==> config.mk <==
export PLATFORM = asap7
export DESIGN_NAME = adc_scan_controller
export DESIGN_NICKNAME = d
export VERILOG_FILES = /design/src/rtl/adc_pkg.sv /design/src/rtl/adc_edge_sync.sv /design/src/rtl/adc_scan_controller.sv
export SDC_FILE = /design/constraint.sdc
export NUM_CORES = 1
export LEC_CHECK = 0
export BUFFER_PORTS_ARGS = -buffer_cell BUFx2_ASAP7_75t_R
export CAP_MARGIN = 25
export CORE_UTILIZATION = 41
export CORNER = WC
export DETAILED_ROUTE_END_ITERATION = 12
export SETUP_SLACK_MARGIN = 15.0
export SYNTH_ARGS = -nofsm -noshare
export SYNTH_HDL_FRONTEND = slang
export SYNTH_SLANG_ARGS = --single-unit
==> constraint.sdc <==
# times in ps, capacitances in fF
create_clock -name clk -period 670 [get_ports clk]
set_input_delay 134 -clock clk [delete_from_list [all_inputs] [get_ports clk]]
set_output_delay 134 -clock clk [all_outputs]
set_load 2 [all_outputs]
==> src/rtl/adc_pkg.sv <==
// Shared constants and FSM state type for the ramp-compare ADC scan controller.
package adc_pkg;

  localparam int ADC_BITS    = 8;
  localparam int RAMP_STEPS  = 256;
  localparam int AVG_SAMPLES = 4;
  localparam int SUM_BITS    = ADC_BITS + $clog2(AVG_SAMPLES);

  typedef enum logic [2:0] {
    IDLE,
    SETTLE,
    RAMP,
    ACCUM,
    OUTPUT
  } state_t;

endpackage

==> src/rtl/adc_edge_sync.sv <==
// Two-flop synchronizer for the asynchronous comparator plus a falling-edge detector.
module adc_edge_sync (
  input  logic clk,
  input  logic reset,
  input  logic comparator_out,
  output logic comp_sync,
  output logic comp_fall
);

  logic meta;
  logic prev;

  always_ff @(posedge clk) begin
    if (reset) begin
      meta      <= 1'b0;
      comp_sync <= 1'b0;
      prev      <= 1'b0;
    end else begin
      meta      <= comparator_out;
      comp_sync <= meta;
      prev      <= comp_sync;
    end
  end

  assign comp_fall = prev & ~comp_sync;

endmodule

==> src/rtl/adc_scan_controller.sv <==
// Round-robin ramp-compare ADC sequencer: DAC sawtooth, mux select, code capture, valid/ready results.
// Define ADC_SCAN_AVG_EN to average four back-to-back ramps per channel.
module adc_scan_controller
  import adc_pkg::*;
#(
  parameter int NUM_CH        = 4,
  parameter int RAMP_DIV      = 16,
  parameter int SETTLE_CYCLES = 256,
  localparam int CH_W         = (NUM_CH > 1) ? $clog2(NUM_CH) : 1
) (
  input  logic                clk,
  input  logic                reset,
  input  logic                start,
  input  logic                continuous,
  input  logic [NUM_CH-1:0]   ch_en,
  input  logic                comparator_out,
  output logic [ADC_BITS-1:0] sawtooth_out,
  output logic [CH_W-1:0]     mux_sel,
  output logic                busy,
  output logic                result_valid,
  input  logic                result_ready,
  output logic [ADC_BITS-1:0] result_data,
  output logic [CH_W-1:0]     result_ch
);

  localparam int DIV_W = $clog2(RAMP_DIV);
  localparam int SET_W = (SETTLE_CYCLES > 1) ? $clog2(SETTLE_CYCLES) : 1;
  localparam logic [DIV_W-1:0] DIV_LAST = DIV_W'(RAMP_DIV - 1);
  localparam logic [SET_W-1:0] SET_LAST = SET_W'(SETTLE_CYCLES - 1);

  state_t              state, state_nxt;
  logic [NUM_CH-1:0]   mask;
  logic [DIV_W-1:0]    presc;
  logic [SET_W-1:0]    settle_cnt;
  logic [ADC_BITS-1:0] code;
  logic                captured;
  logic                comp_sync, comp_fall;
  logic                step_end, ramp_end, cap_now;
  logic [CH_W-1:0]     next_ch, first_ch;
  logic                has_next;

`ifdef ADC_SCAN_AVG_EN
  localparam int SAMP_W = $clog2(AVG_SAMPLES);
  localparam logic [SAMP_W-1:0] SAMP_LAST = SAMP_W'(AVG_SAMPLES - 1);
  logic [SUM_BITS-1:0] sum;
  logic [SAMP_W-1:0]   samp;
  logic [ADC_BITS-1:0] fin_code;
`endif

  adc_edge_sync u_edge_sync (
    .clk            (clk),
    .reset          (reset),
    .comparator_out (comparator_out),
    .comp_sync      (comp_sync),
    .comp_fall      (comp_fall)
  );

  assign busy     = (state != IDLE);
  assign step_end = (presc == DIV_LAST);
  assign ramp_end = step_end && (sawtooth_out == '1);
  // A comparator already low at step 0 never produces an edge; sample it late in the step once the synchronizer has settled.
  assign cap_now  = (state == RAMP) && !captured &&
                    (comp_fall || (sawtooth_out == '0 && step_end && !comp_sync));

`ifdef ADC_SCAN_AVG_EN
  assign fin_code = cap_now ? sawtooth_out : code;
`endif

  always_comb begin
    next_ch  = '0;
    first_ch = '0;
    has_next = 1'b0;
    for (int i = NUM_CH - 1; i >= 0; i--) begin
      if (mask[i] && i > int'(mux_sel)) begin
        next_ch  = CH_W'(i);
        has_next = 1'b1;
      end
      if (ch_en[i]) first_ch = CH_W'(i);
    end
  end

  always_ff @(posedge clk) begin
    if (reset) state <= IDLE;
    else       state <= state_nxt;
  end

  always_comb begin
    state_nxt = state;
    case (state)
      IDLE:   if (start && |ch_en) state_nxt = SETTLE;
      SETTLE: if (settle_cnt == SET_LAST) state_nxt = RAMP;
      RAMP: begin
`ifdef ADC_SCAN_AVG_EN
        if (ramp_end && samp == SAMP_LAST) state_nxt = ACCUM;
`else
        if (ramp_end) state_nxt = OUTPUT;
`endif
      end
      ACCUM:  state_nxt = OUTPUT;
      OUTPUT: begin
        if (result_valid && result_ready)
          state_nxt = (has_next || (continuous && |ch_en)) ? SETTLE : IDLE;
      end
      default: state_nxt = IDLE;
    endcase
  end

  always_ff @(posedge clk) begin
    if (reset) begin
      mask         <= '0;
      mux_sel      <= '0;
      presc        <= '0;
      settle_cnt   <= '0;
      sawtooth_out <= '0;
      code         <= '0;
      captured     <= 1'b0;
      result_valid <= 1'b0;
      result_data  <= '0;
      result_ch    <= '0;
`ifdef ADC_SCAN_AVG_EN
      sum          <= '0;
      samp         <= '0;
`endif
    end else begin
      case (state)
        SETTLE: begin
          settle_cnt <= settle_cnt + 1'b1;
          if (state_nxt == RAMP) begin
            presc    <= '0;
            code     <= '1;
            captured <= 1'b0;
          end
        end
        RAMP: begin
          if (cap_now) begin
            code     <= sawtooth_out;
            captured <= 1'b1;
          end
          presc <= step_end ? '0 : presc + 1'b1;
          if (step_end) sawtooth_out <= sawtooth_out + 1'b1;
`ifdef ADC_SCAN_AVG_EN
          if (ramp_end) begin
            sum      <= sum + SUM_BITS'(fin_code);
            samp     <= samp + 1'b1;
            code     <= '1;
            captured <= 1'b0;
          end
`endif
        end
        OUTPUT: begin
          if (!result_valid) begin
            result_valid <= 1'b1;
            result_ch    <= mux_sel;
`ifdef ADC_SCAN_AVG_EN
            result_data  <= sum[SUM_BITS-1 -: ADC_BITS];
`else
            result_data  <= code;
`endif
          end else if (result_ready) begin
            result_valid <= 1'b0;
          end
        end
        default: ;
      endcase

      if (state != SETTLE && state_nxt == SETTLE) begin
        settle_cnt   <= '0;
        sawtooth_out <= '0;
`ifdef ADC_SCAN_AVG_EN
        sum          <= '0;
        samp         <= '0;
`endif
        if (state == OUTPUT && has_next) begin
          mux_sel <= next_ch;
        end else begin
          mask    <= ch_en;
          mux_sel <= first_ch;
        end
      end
    end
  end

endmodule
**Word level (Yosys, flattened, before mapping)**

Cells that the tools add are included.
W data, S select, Z words.

- Flip-flop bits (word level): 52
- Latch bits: 0
- Memory bits (writable): 0
- ROM bits: 0
- Input port bits: 10
- Output and inout bits: 22
- Logic and storage cells: 92
- Memories: 0

- Add/sub/neg operators: 3
- Multiply operators: 0
- Div/mod/pow operators: 0
- $lt $le $gt $ge: 3
- Equal/unequal tests: 12
- Shift-type cells: 0
- Multiplexer cells: 28
- Bitwise operators: 4
- Reduce and logical (&&, ||, !) cells: 28

Operator list:

| cell | count |
|---|---|
| $add A8 B1 Y8 const B | 2 |
| $eq A8 B8 Y1 const B | 2 |
| $mux W2 | 8 |
| $mux W8 | 2 |
| $pmux W8 S2 | 1 |
| $pmux W3 S5 | 1 |
| $logic_and A1 B1 Y1 | 13 |
| $mux W3 | 4 |
| $eq A3 B2 Y1 const B | 3 |
| $logic_not A8 Y1 | 1 |
| $mux W1 | 8 |
| $mux W4 | 2 |
| $pmux W4 S2 | 1 |
| $reduce_and A2 Y1 | 4 |
| $eq A3 B1 Y1 const B | 2 |
| $add A4 B1 Y4 const B | 1 |
| $eq A4 B4 Y1 const B | 1 |
| $gt A2 B2 Y1 const A | 2 |
| $ne A2 B2 Y1 const B | 2 |
| $reduce_or A4 Y1 | 1 |
| $eq A3 B3 Y1 const B | 1 |
| $logic_not A3 Y1 | 1 |
| $ne A3 B1 Y1 const B | 1 |
| $not A1 Y1 | 3 |
| other kinds (9) | 11 |

**Logic depth before layout (Yosys ltp)**

Gate-level depths: netlist of the first run.

- Depth in word-level cells: 12
- Gate-level depth with buffers: 7
- Gate-level depth less buffers: 5

**By module**

From an unflattened synthesis of the first run, not the netlist that was laid out.

- Cell total of the unflattened synthesis: 305
- Area, all modules: 38.331 µm²

By module, submodules not included:

| module | times used | cells an instance | area each (µm²) | sequential area each (µm²) |
|---|---|---|---|---|
| adc_scan_controller | 1 | 296 | 36.844 | 13.997 |
| adc_edge_sync | 1 | 9 | 1.487 | 0.875 |

**Least setup slack after synthesis of the first run**

Ideal clock, no wire load.

- Path type: input port to flip-flop
- Start point: input port ch_en[0]
- End point: register sawtooth_out[0]
- Library setup time: 29.5 ps
- Arrival time: 401.9 ps
- Required time: 640.5 ps
- Setup slack: 238.6 ps
- Cell stages on the path: 6
- Buffers on the path: 1
- Path through: OR4x1 > AND3x1 > AOI21x1 > OA211x2 > BUFx2 > AND3x1

- Cells in the longest elaborated chain, start to end: 9
- Elaborated cells between the ends (all ways): 11
- Those cells by class: 1 x eq/ne; 4 x mux; 6 x reduce/logical

RTL lines:

| what | line | RTL |
|---|---|---|
| start, declared | adc_scan_controller.sv:15 | `input logic [NUM_CH-1:0] ch_en,` |
| $reduce_or A4 Y1 (*) | adc_scan_controller.sv:90, adc_scan_controller.sv:102 |  |
| $logic_and A1 B1 Y1 | adc_scan_controller.sv:102 | `state_nxt = (has_next \|\| (continuous && \|ch_en)) ? SETTLE : IDLE;` |
| $logic_or A1 B1 Y1 | adc_scan_controller.sv:102 |  |
| $mux W1 | adc_scan_controller.sv:102 |  |
| $mux W3 | adc_scan_controller.sv:101 | `if (result_valid && result_ready)` |
| $pmux W3 S5 (*) | adc_scan_controller.sv:89 | `case (state)` |
| $eq A3 B1 Y1 (*) | adc_scan_controller.sv:166 | `if (state != SETTLE && state_nxt == SETTLE) begin` |
| $logic_and A1 B1 Y1 (*) | adc_scan_controller.sv:166 |  |
| $reduce_or A2 Y1 (no source line) (*) | - |  |
| end signal, assigned | adc_scan_controller.sv:140 | `if (step_end) sawtooth_out <= sawtooth_out + 1'b1;` |
| end, declared | adc_scan_controller.sv:17 | `output logic [ADC_BITS-1:0] sawtooth_out,` |

Mark *: on every way between the ends. The rest lies on a longest branch, timed or not.
A chain may end at the register's enable or synchronous reset.

**Worst setup path in the final report of the first run**

- Start point: register state[1]
- End point: register presc[2]

- Cells in the longest elaborated chain, start to end: 5
- Elaborated cells between the ends (all ways): 15
- Those cells by class: 6 x eq/ne; 6 x mux; 3 x reduce/logical

RTL lines:

| what | line | RTL |
|---|---|---|
| start, declared | adc_scan_controller.sv:31 | `state_t state, state_nxt;` |
| start signal, assigned | adc_scan_controller.sv:84 | `else state <= state_nxt;` |
| $eq A3 B3 Y1 (tied with other cells) | adc_scan_controller.sv:89 |  |
| $pmux W3 S5 | adc_scan_controller.sv:89 |  |
| $eq A3 B2 Y1 | adc_scan_controller.sv:128 | `if (state_nxt == RAMP) begin` |
| $ne A2 B2 Y1 (no source line) | - |  |
| $reduce_and A2 Y1 (no source line) | - |  |
| end signal, assigned | adc_scan_controller.sv:139 | `presc <= step_end ? '0 : presc + 1'b1;` |
| end, declared | adc_scan_controller.sv:33 | `logic [DIV_W-1:0] presc;` |

Several ways; a longest one is shown, not always the timed one.

==> flow_summary.ini, run 1 <==
[layout]
fin_util_pct = 45.8
drive_gt1_share_pct = 31.3
fin_nets = 305
diodes = 0
register_area_um2 = 14.9
fillers = 454
design_area_um2 = 39.3
multi_input_area_um2 = 18.1
syn2layout_area_growth_pct = 8.06

[logic_synthesis]
seq_area_frac_synth_pct = 40.9
yosys.area.top_type = DFFHQNx1
syn-num-nets = 290
synthArstFlopShare_pct = 0
synth_ff_type = DFFHQNx1
synth.area.top_cells = DFFHQNx1, AOI211x1, OA211x2
synth_area_per_cell_um2 = 0.130
ys_ff_latch = 51
ys_top_cells_by_count = DFFHQNx1, INVx1, BUFx2, AND3x1, NAND2x1
synth_most_common_cell = DFFHQNx1
synth_top_area_share_pct = 40.9
synthesis.area_um2 = 36.4
ys_warn_count = 1
synthCells = 280
yosysUniqueCellTypes = 31

[timing]
finalSetupViolCount = 0
fin_crit_ps = 483
worst_pin_slew_ps = 170
hold_violations = 0
skew_ps = 8.10
maxSlewViolCount = 0
timing.fmax_ghz = 2.07
fin_setup_tns_ps = 0
max-slew-margin-rel_pct = 46.8
finalCritPeriodShare_pct = 72.1
rsz0062_at_grt = no

[drt]
via_per_inst = 6.56
routedWlPerCell_um = 1.62
drt_iter0_drc = 41
drtPass1Iterations = 2
drtAntennaViolNets = 0
dr_total_vias = 2375
drt-total-wl_um = 588
drc_errors = 0

[cts]
htree_levels = 2
cts_resized = 0
insertion_delay_ps = 83
cts_tree = done
numClockSinks = 51
cts_buffer_depth = 2
cts_buffers = 5
cts_setup_buffers = 0
root_buffer = BUFx2
path_clk_slew_ps = 61
ctsHoldBuffers = 0

[placed_design]
hpwl_um = 435
gp_congestion = 0.505
io_buffers = 31
placed_area_um2 = 38.9

[run_status]
outcome = finished clean

[floorplan]
ioPinCount = 32
initial_core_util_pct = 42.4
num_rows = 34
core-area_um2 = 85.8
die_h_um = 11.4
die-area_um2 = 130
die_x_um = 11.4

[pwr]
irDropWorstVdd_v = 0.000820
p_leak_nw = 501
power.density_mw_per_mm2 = 2810

[worst_setup_path]
start_kind = flop
critical_path_required_ps = 755
cp-end-kind = flop
crit_fanout = 15
worstSetupPathType = reg2reg
crit_arrival_ps = 568

[run]
max_cap_violations = 0

[global_routing]
groute.usage.overall_pct = 5.50
grt-ovfl-total = 0
grt_pass1_vias = 2169
grt_pass1_wl_um = 966
grt_max_degree = 21

[worst_hold_path]
worstHoldPathType = in2reg
==> cell families after synthesis <==
group / synth area share (%)
AND/OR/NAND/NOR: 25.5
buffers and inverters: 9.46
AO/OA/AOI/OAI: 21.1
flip-flops: 40.9
XOR/XNOR: 3.09
==> worst max-delay path: stages (launching register included) <==
cell	delay (ps)
DFFHQNx1	135
INVx1	46
OR4x2	94
OR4x2	112
AO32x1	64
AND2x2	30
==> cells in the final DEF, fill, tap and decap left out, types with 8 or more instances in the layout <==
cell	n
AOI211x1	13
AO21x1	10
OA211x2	18
DFFHQNx1	51
INVx1	37
OAI21x1	8
NAND2x1	19
NOR2x1	8
OR3x1	15
AND3x1	21
AND2x2	15
BUFx2	38
==> sequential cells by signal, indices dropped and copies added, names as in the netlist, 2 cells and up <==
signal,flops
state,3
sawtooth_out,8
mask,3
result_data,8
code,8
result_ch,2
settle_cnt,8
presc,4
mux_sel,2
==> stage by stage <==
stage	std cells	power, W	hold slack [ps]	setup WS (ps)
5_1_grt	362	0.000114	62.5	174
4_1_cts	362	0.000111	67.3	190
2_1_floorplan	280	0.0000842	71.7	239
3_5_place_dp	356	0.0000863	72.3	199
6_report	362	0.000110	70.0	187
3_3_place_gp	356	0.0000863	72.1	204
==> final timing paths <==
check                                 startpoint                    end  slack (ps)  depth (start not counted)
worst max-delay path                    state[1]               presc[2]         187                          5
worst min-delay path              comparator_out       u_edge_sync.meta          70                          2
worst max register to register          state[1]               presc[2]         187                          5
worst min register to register  u_edge_sync.meta  u_edge_sync.comp_sync          71                          1
==> metal layers <==
| layer | track usage, % | wire length (um) | share of wire, % | up-vias |
|---|---|---|---|---|
| M7 | 0 | 0 | 0 | - |
| M6 | 0 | 0 | 0 | 0 |
| M5 | 1.99 | 21 | 3.6 | 0 |
| M4 | 1.74 | 38 | 6.5 | 24 |
| M3 | 10.4 | 266 | 45 | 94 |
| M2 | 12.8 | 261 | 44 | 1274 |
| M1 | - | - | - | 983 |
==> area by class of cell <==
cell class	instances	share of cell area [%]
multi-input cells	168	45.9
flip-flops and latches	51	37.8
repair buffers	32	5.94
well taps	68	5.05
inverters	37	4.12
clock buffers	6	1.11
==> power breakdown <==
group	total (W)	switching (W)	internal, W	leakage [nW]
Combinational	0.0000102	0.00000562	0.00000422	365
Clock	0.0000270	0.0000199	0.00000716	5.66
Sequential	0.0000730	0.00000118	0.0000717	130
Total	0.000110	0.0000267	0.0000831	501
(Power assumes the default switching activity.)
==> run 2, diff against run 1 <==
==> constraint.sdc (replaced) <==
# times in ps, capacitances in fF
create_clock -name clk -period 429 [get_ports clk]
set_input_delay 85.8 -clock clk [delete_from_list [all_inputs] [get_ports clk]]
set_output_delay 85.8 -clock clk [all_outputs]
set_load 2 [all_outputs]
==> run 2 against run 1 <==
Count of clock-buffer cells in the layout rose by 1; sequential power grew 56%; power up 69%; first-iteration DRC count is 4.9% lower; combinational power rose by 68%; critical path type unchanged; critical endpoint is now presc[0]; highest routed layer unchanged.
==> flow_summary.ini, run 2 (same netlist as run 1, synthesis figures left out) <==
[worst_setup_path]
crit_fanout = 7
rr_worst_depth = 5
cp-end-kind = flop
critical_path_required_ps = 515
start_kind = flop
crit_arrival_ps = 506
worstSetupPathType = reg2reg

[timing]
finalCritPeriodShare_pct = 98.1
rsz0062_at_grt = yes
timing.hold.ws_ps = 19.1
skew_ps = 11.1
worst_pin_slew_ps = 103
setup_ws_ps = 8.31
fin_crit_ps = 421
timing.fmax_ghz = 2.38
max-slew-margin-rel_pct = 67.9
maxSlewViolCount = 0
hold_violations = 0
finalSetupViolCount = 0

[cts]
numClockSinks = 51
path_clk_slew_ps = 67
cts_buffers = 5
insertion_delay_ps = 88
cts_tree = done
htree_levels = 2
cts_buffer_depth = 2
root_buffer = BUFx2
ctsHoldBuffers = 0

[worst_hold_path]
whs_path_depth = 2
worstHoldPathType = in2reg

[placed_design]
placed_area_um2 = 40.4
io_buffers = 31
placed_cells = 376
place_ws_ps = 14.2
hpwl_um = 459
gp_congestion = 0.518

[global_routing]
grt-ovfl-total = 0
groute.usage.overall_pct = 5.98
grt_pass1_wl_mm = 1.04
grt_max_degree = 19
grt_pass1_vias = 2338

[pwr]
power.switching_w = 0.0000455
irDropWorstVdd_v = 0.00121
p_int_w = 0.000141
pwr-share-comb_pct = 9.2
p_leak_nw = 549
power.density_mw_per_mm2 = 4490
power_w = 0.000187
p_clk_share_pct = 29.9
pwr-share-seq_pct = 60.9
switching_share_pct = 24.3

[run_status]
outcome = finished clean

[floorplan]
initial_core_util_pct = 42.4
die-area_um2 = 130
die_h_um = 11.4
core-area_um2 = 85.8
ioPinCount = 32
die_x_um = 11.4
num_rows = 34

[layout]
fin_cells = 389
mostFrequentLayoutCells = BUFx2, DFFHQNx1, INVx1, AND3x1, NAND2x1
diodes = 0
design_area_um2 = 41.6
syn2layout_area_growth_pct = 14.3
fin_nets = 330
final_common_cell = BUFx2
drive_gt1_share_pct = 36.8

[drt]
routed-wl-m4_um = 45
drtAntennaViolNets = 0
wl_m2_um = 291
m3WireLength_um = 283
drtPass1Iterations = 2
routedWlPerCell_um = 1.65
drt_iter0_drc = 39
drc_errors = 0
top_layer_used = M5
drt-total-wl_um = 640
dr_total_vias = 2494
via_per_inst = 6.41

[run]
max_cap_violations = 0
run 2: power by group through the flow:
stage	Combinational, W	Clock [W]	Sequential [W]
2_1_floorplan	0.0000128	0	0.000118
5_1_grt	0.0000182	0.0000595	0.000114
3_5_place_dp	0.0000168	0	0.000119
4_1_cts	0.0000168	0.0000566	0.000114
6_report	0.0000171	0.0000558	0.000114
3_3_place_gp	0.0000168	0	0.000119
run 2: stage by stage:
stage                     setup TNS (ps)  utilization, %
after floorplan                        0               -
after global placement                 0            47.1
after detailed placement               0            47.1
after CTS                              0            48.3
after global routing              -0.319            48.5
final                                  0            48.5
run 2: what timing repair did:
item	CTS	global route
cloned	1	0
endpoints found under the setup margin	9	19
setup buffers	2	2
pin swaps	1	4
gates resized for setup	0	1
run 2: final timing paths:
path,slack [ps],endpoint,start
setup / recovery,8,presc[0],state[0]
hold / removal,19,u_edge_sync.meta,comparator_out
setup reg to reg,8,presc[0],state[0]
hold reg to reg,64,u_edge_sync.comp_sync,u_edge_sync.meta
run 2: final cells by class:
class	count	area, um2
fill	449	44.2
inverter	37	1.62
sequential	51	14.9
clock inverter	1	0.0729
timing repair buffer	56	4.13
multi-input combinational	169	18.2
clock buffer	7	0.685
tap	68	1.98
run 2: metal layers:
| layer | global-route usage (%) | vias to the layer above |
|---|---|---|
| M2 | 14.4 | 1327 |
| M6 | 0 | 0 |
| M5 | 2.11 | 0 |
| M7 | 0 | - |
| M1 | - | 1038 |
| M3 | 11.2 | 109 |
| M4 | 1.56 | 20 |
run 2: critical path, stage by stage (launching register included):
cell and delay [ps]:
DFFHQNx1 121, BUFx3 46, OR4x2 76, OR4x2 91, BUFx3 41, AO32x1 43
==> run 3, diff against run 2 <==
--- a/config.mk
+++ b/config.mk
@@ -7,9 +7,11 @@
 export LEC_CHECK = 0
 export BUFFER_PORTS_ARGS = -buffer_cell BUFx2_ASAP7_75t_R
 export CAP_MARGIN = 25
-export CORE_UTILIZATION = 41
+export CORE_MARGIN = 1.5
+export CORE_UTILIZATION = 45
 export CORNER = WC
 export DETAILED_ROUTE_END_ITERATION = 12
+export PLACE_DENSITY = 0.68
 export SETUP_SLACK_MARGIN = 15.0
 export SYNTH_ARGS = -nofsm -noshare
 export SYNTH_HDL_FRONTEND = slang
==> constraint.sdc (replaced) <==
# times in ps, capacitances in fF
create_clock -name clk -period 429 [get_ports clk]
set_input_delay 85.8 -clock clk [delete_from_list [all_inputs] [get_ports clk]]
set_output_delay 85.8 -clock clk [all_outputs]
set_load 10 [all_outputs]
==> run 3 against run 2 <==
Die area rose by 10%; power rose by 18%; fmax grew 3.1%; final cell count decreased by 0.26%; sequential power about the same; sequential share of layout area down 0.86 points; combinational power increased by 19%; count of clock-buffer cells in the layout unchanged; clock power increased by 54%; largest cell class unchanged; highest routed layer unchanged.
==> flow_summary.ini, run 3 (same netlist as run 1, synthesis figures left out) <==
[cts]
cts_tree = done
ctsHoldBuffers = 0
root_buffer = BUFx2
htree_levels = 2
cts_buffers = 5
path_clk_slew_ps = 75
numClockSinks = 51
insertion_delay_ps = 90
cts_buffer_depth = 2

[layout]
mostFrequentLayoutCells = BUFx2, DFFHQNx1, INVx1, AND3x1, OA211x2
fin_cells = 388
final_common_cell = BUFx2
diodes = 0
fin_nets = 333
drive_gt1_share_pct = 38.3
syn2layout_area_growth_pct = 17.1

[drt]
via_per_inst = 6.41
drtAntennaViolNets = 0
drt-total-wl_um = 660
routedWlPerCell_um = 1.70
drc_errors = 0
dr_total_vias = 2486
drt_iter0_drc = 60
drtPass1Iterations = 4

[timing]
maxSlewViolCount = 0
fin_crit_ps = 408
worst_pin_slew_ps = 117
fin_setup_tns_ps = 0
hold_violations = 0
timing.fmax_ghz = 2.45
finalSetupViolCount = 0
finalCritPeriodShare_pct = 95.1
max-slew-margin-rel_pct = 63.3
skew_ps = 10.4
rsz0062_at_grt = yes

[worst_setup_path]
crit_slowest_cell = DFFHQNx1
crit_chain = AND3x1 -> INVx1 -> BUFx6f
worstSetupPathType = reg2out
start_kind = flop
crit_fanout = 6
crit_arrival_ps = 322
critical_path_required_ps = 343
max_stage_delay_ps = 122
cp-end-kind = output pin

[floorplan]
num_rows = 32
initial_core_util_pct = 47.0
ioPinCount = 32
die-area_um2 = 144
die_x_um = 12.0
die_h_um = 12.0
core-area_um2 = 77.4

[run_status]
outcome = finished clean

[pwr]
irDropWorstVdd_v = 0.00194
p_leak_nw = 577
power.density_mw_per_mm2 = 5170

[global_routing]
grt_max_degree = 19
grt_pass1_wl_mm = 1.05
groute.usage.overall_pct = 5.39
grt-ovfl-total = 0
grt_pass1_vias = 2293

[placed_design]
placed_cells = 368
gp_congestion = 0.549
hpwl_um = 467
io_buffers = 31

[worst_hold_path]
worstHoldPathType = in2reg

[run]
max_cap_violations = 0
## run 3: cell count changes in the layout (fill, tap and decap cells not counted), moves of 2 or more
| cell | delta |
|---|---|
| BUFx2 | -3 |
| BUFx24 | +2 |
| INVx1 | -2 |
| BUFx3 | +3 |
| INVx2 | +2 |
| BUFx6f | +2 |
## run 3: worst paths after layout
kind                                        from               endpoint  slack, ps  depth (start not counted)
worst max-delay path                    state[1]                   busy         21                          3
worst max register to register          state[0]        sawtooth_out[5]         23                          6
worst min register to register  u_edge_sync.meta  u_edge_sync.comp_sync         70                          1
worst min-delay path              comparator_out       u_edge_sync.meta         12                          2
## run 3: report_power, final
group          internal [W]  total (W)  switching [W]  leakage (nW)
clock network     0.0000477  0.0000858      0.0000381          26.6
registers          0.000112   0.000114     0.00000148           130
logic            0.00000829  0.0000203      0.0000116           421
total              0.000168   0.000220      0.0000512           577
## run 3: final cells by class
type,count,area [um2]
clock buffers,7,1.24
clock inverters,1,0.117
fillers,402,34.9
inverters,37,1.65
multi-input cells,170,18.4
flip-flops and latches,51,14.9
well taps,64,1.87
repair buffers,58,4.46
## run 3: per-layer routing
layer / vias to the layer above / global-route usage [%] / wire length [um] / part of all wire (%)
M4: 19 / 2.03 / 59 / 8.9
M7: - / 0 / 0 / 0
M2: 1298 / 12.4 / 279 / 42
M5: 0 / 1.36 / 18 / 2.7
M3: 122 / 10.4 / 303 / 46
M1: 1047 / - / - / -
M6: 0 / 0 / 0 / 0
## run 3: per-stage QoR
stage | utilization [%] | area (um2) | hold WS (ps) | power [W] | setup WS [ps]
global route | 55.0 | 42.6 | 3.68 | 0.000225 | 3.79
CTS | 54.0 | 41.8 | 10.5 | 0.000219 | 15.5
global placement | 51.6 | 40.0 | 72.0 | 0.000137 | 12.2
floorplan | - | 36.5 | 71.7 | 0.000133 | 0.798
finish | 55.0 | 42.6 | 12.2 | 0.000220 | 20.9
detailed placement | 51.6 | 40.0 | 72.3 | 0.000137 | 7.87
## run 3: worst max-delay path, delay by kind of cell, from the launching register on
| kind | cells | cell delay, ps |
|---|---|---|
| AND/OR/NAND/NOR | 1 | 56 |
| flip-flops | 1 | 122 |
| buffers and inverters | 2 | 54 |
## run 3: repair_timing
| item | CTS | global route |
|---|---|---|
| setup buffers | 4 | 6 |
| resized for setup | 0 | 9 |
| pin swaps | 1 | 10 |
| cloned | 1 | 1 |
| setup endpoints to repair | 12 | 32 |
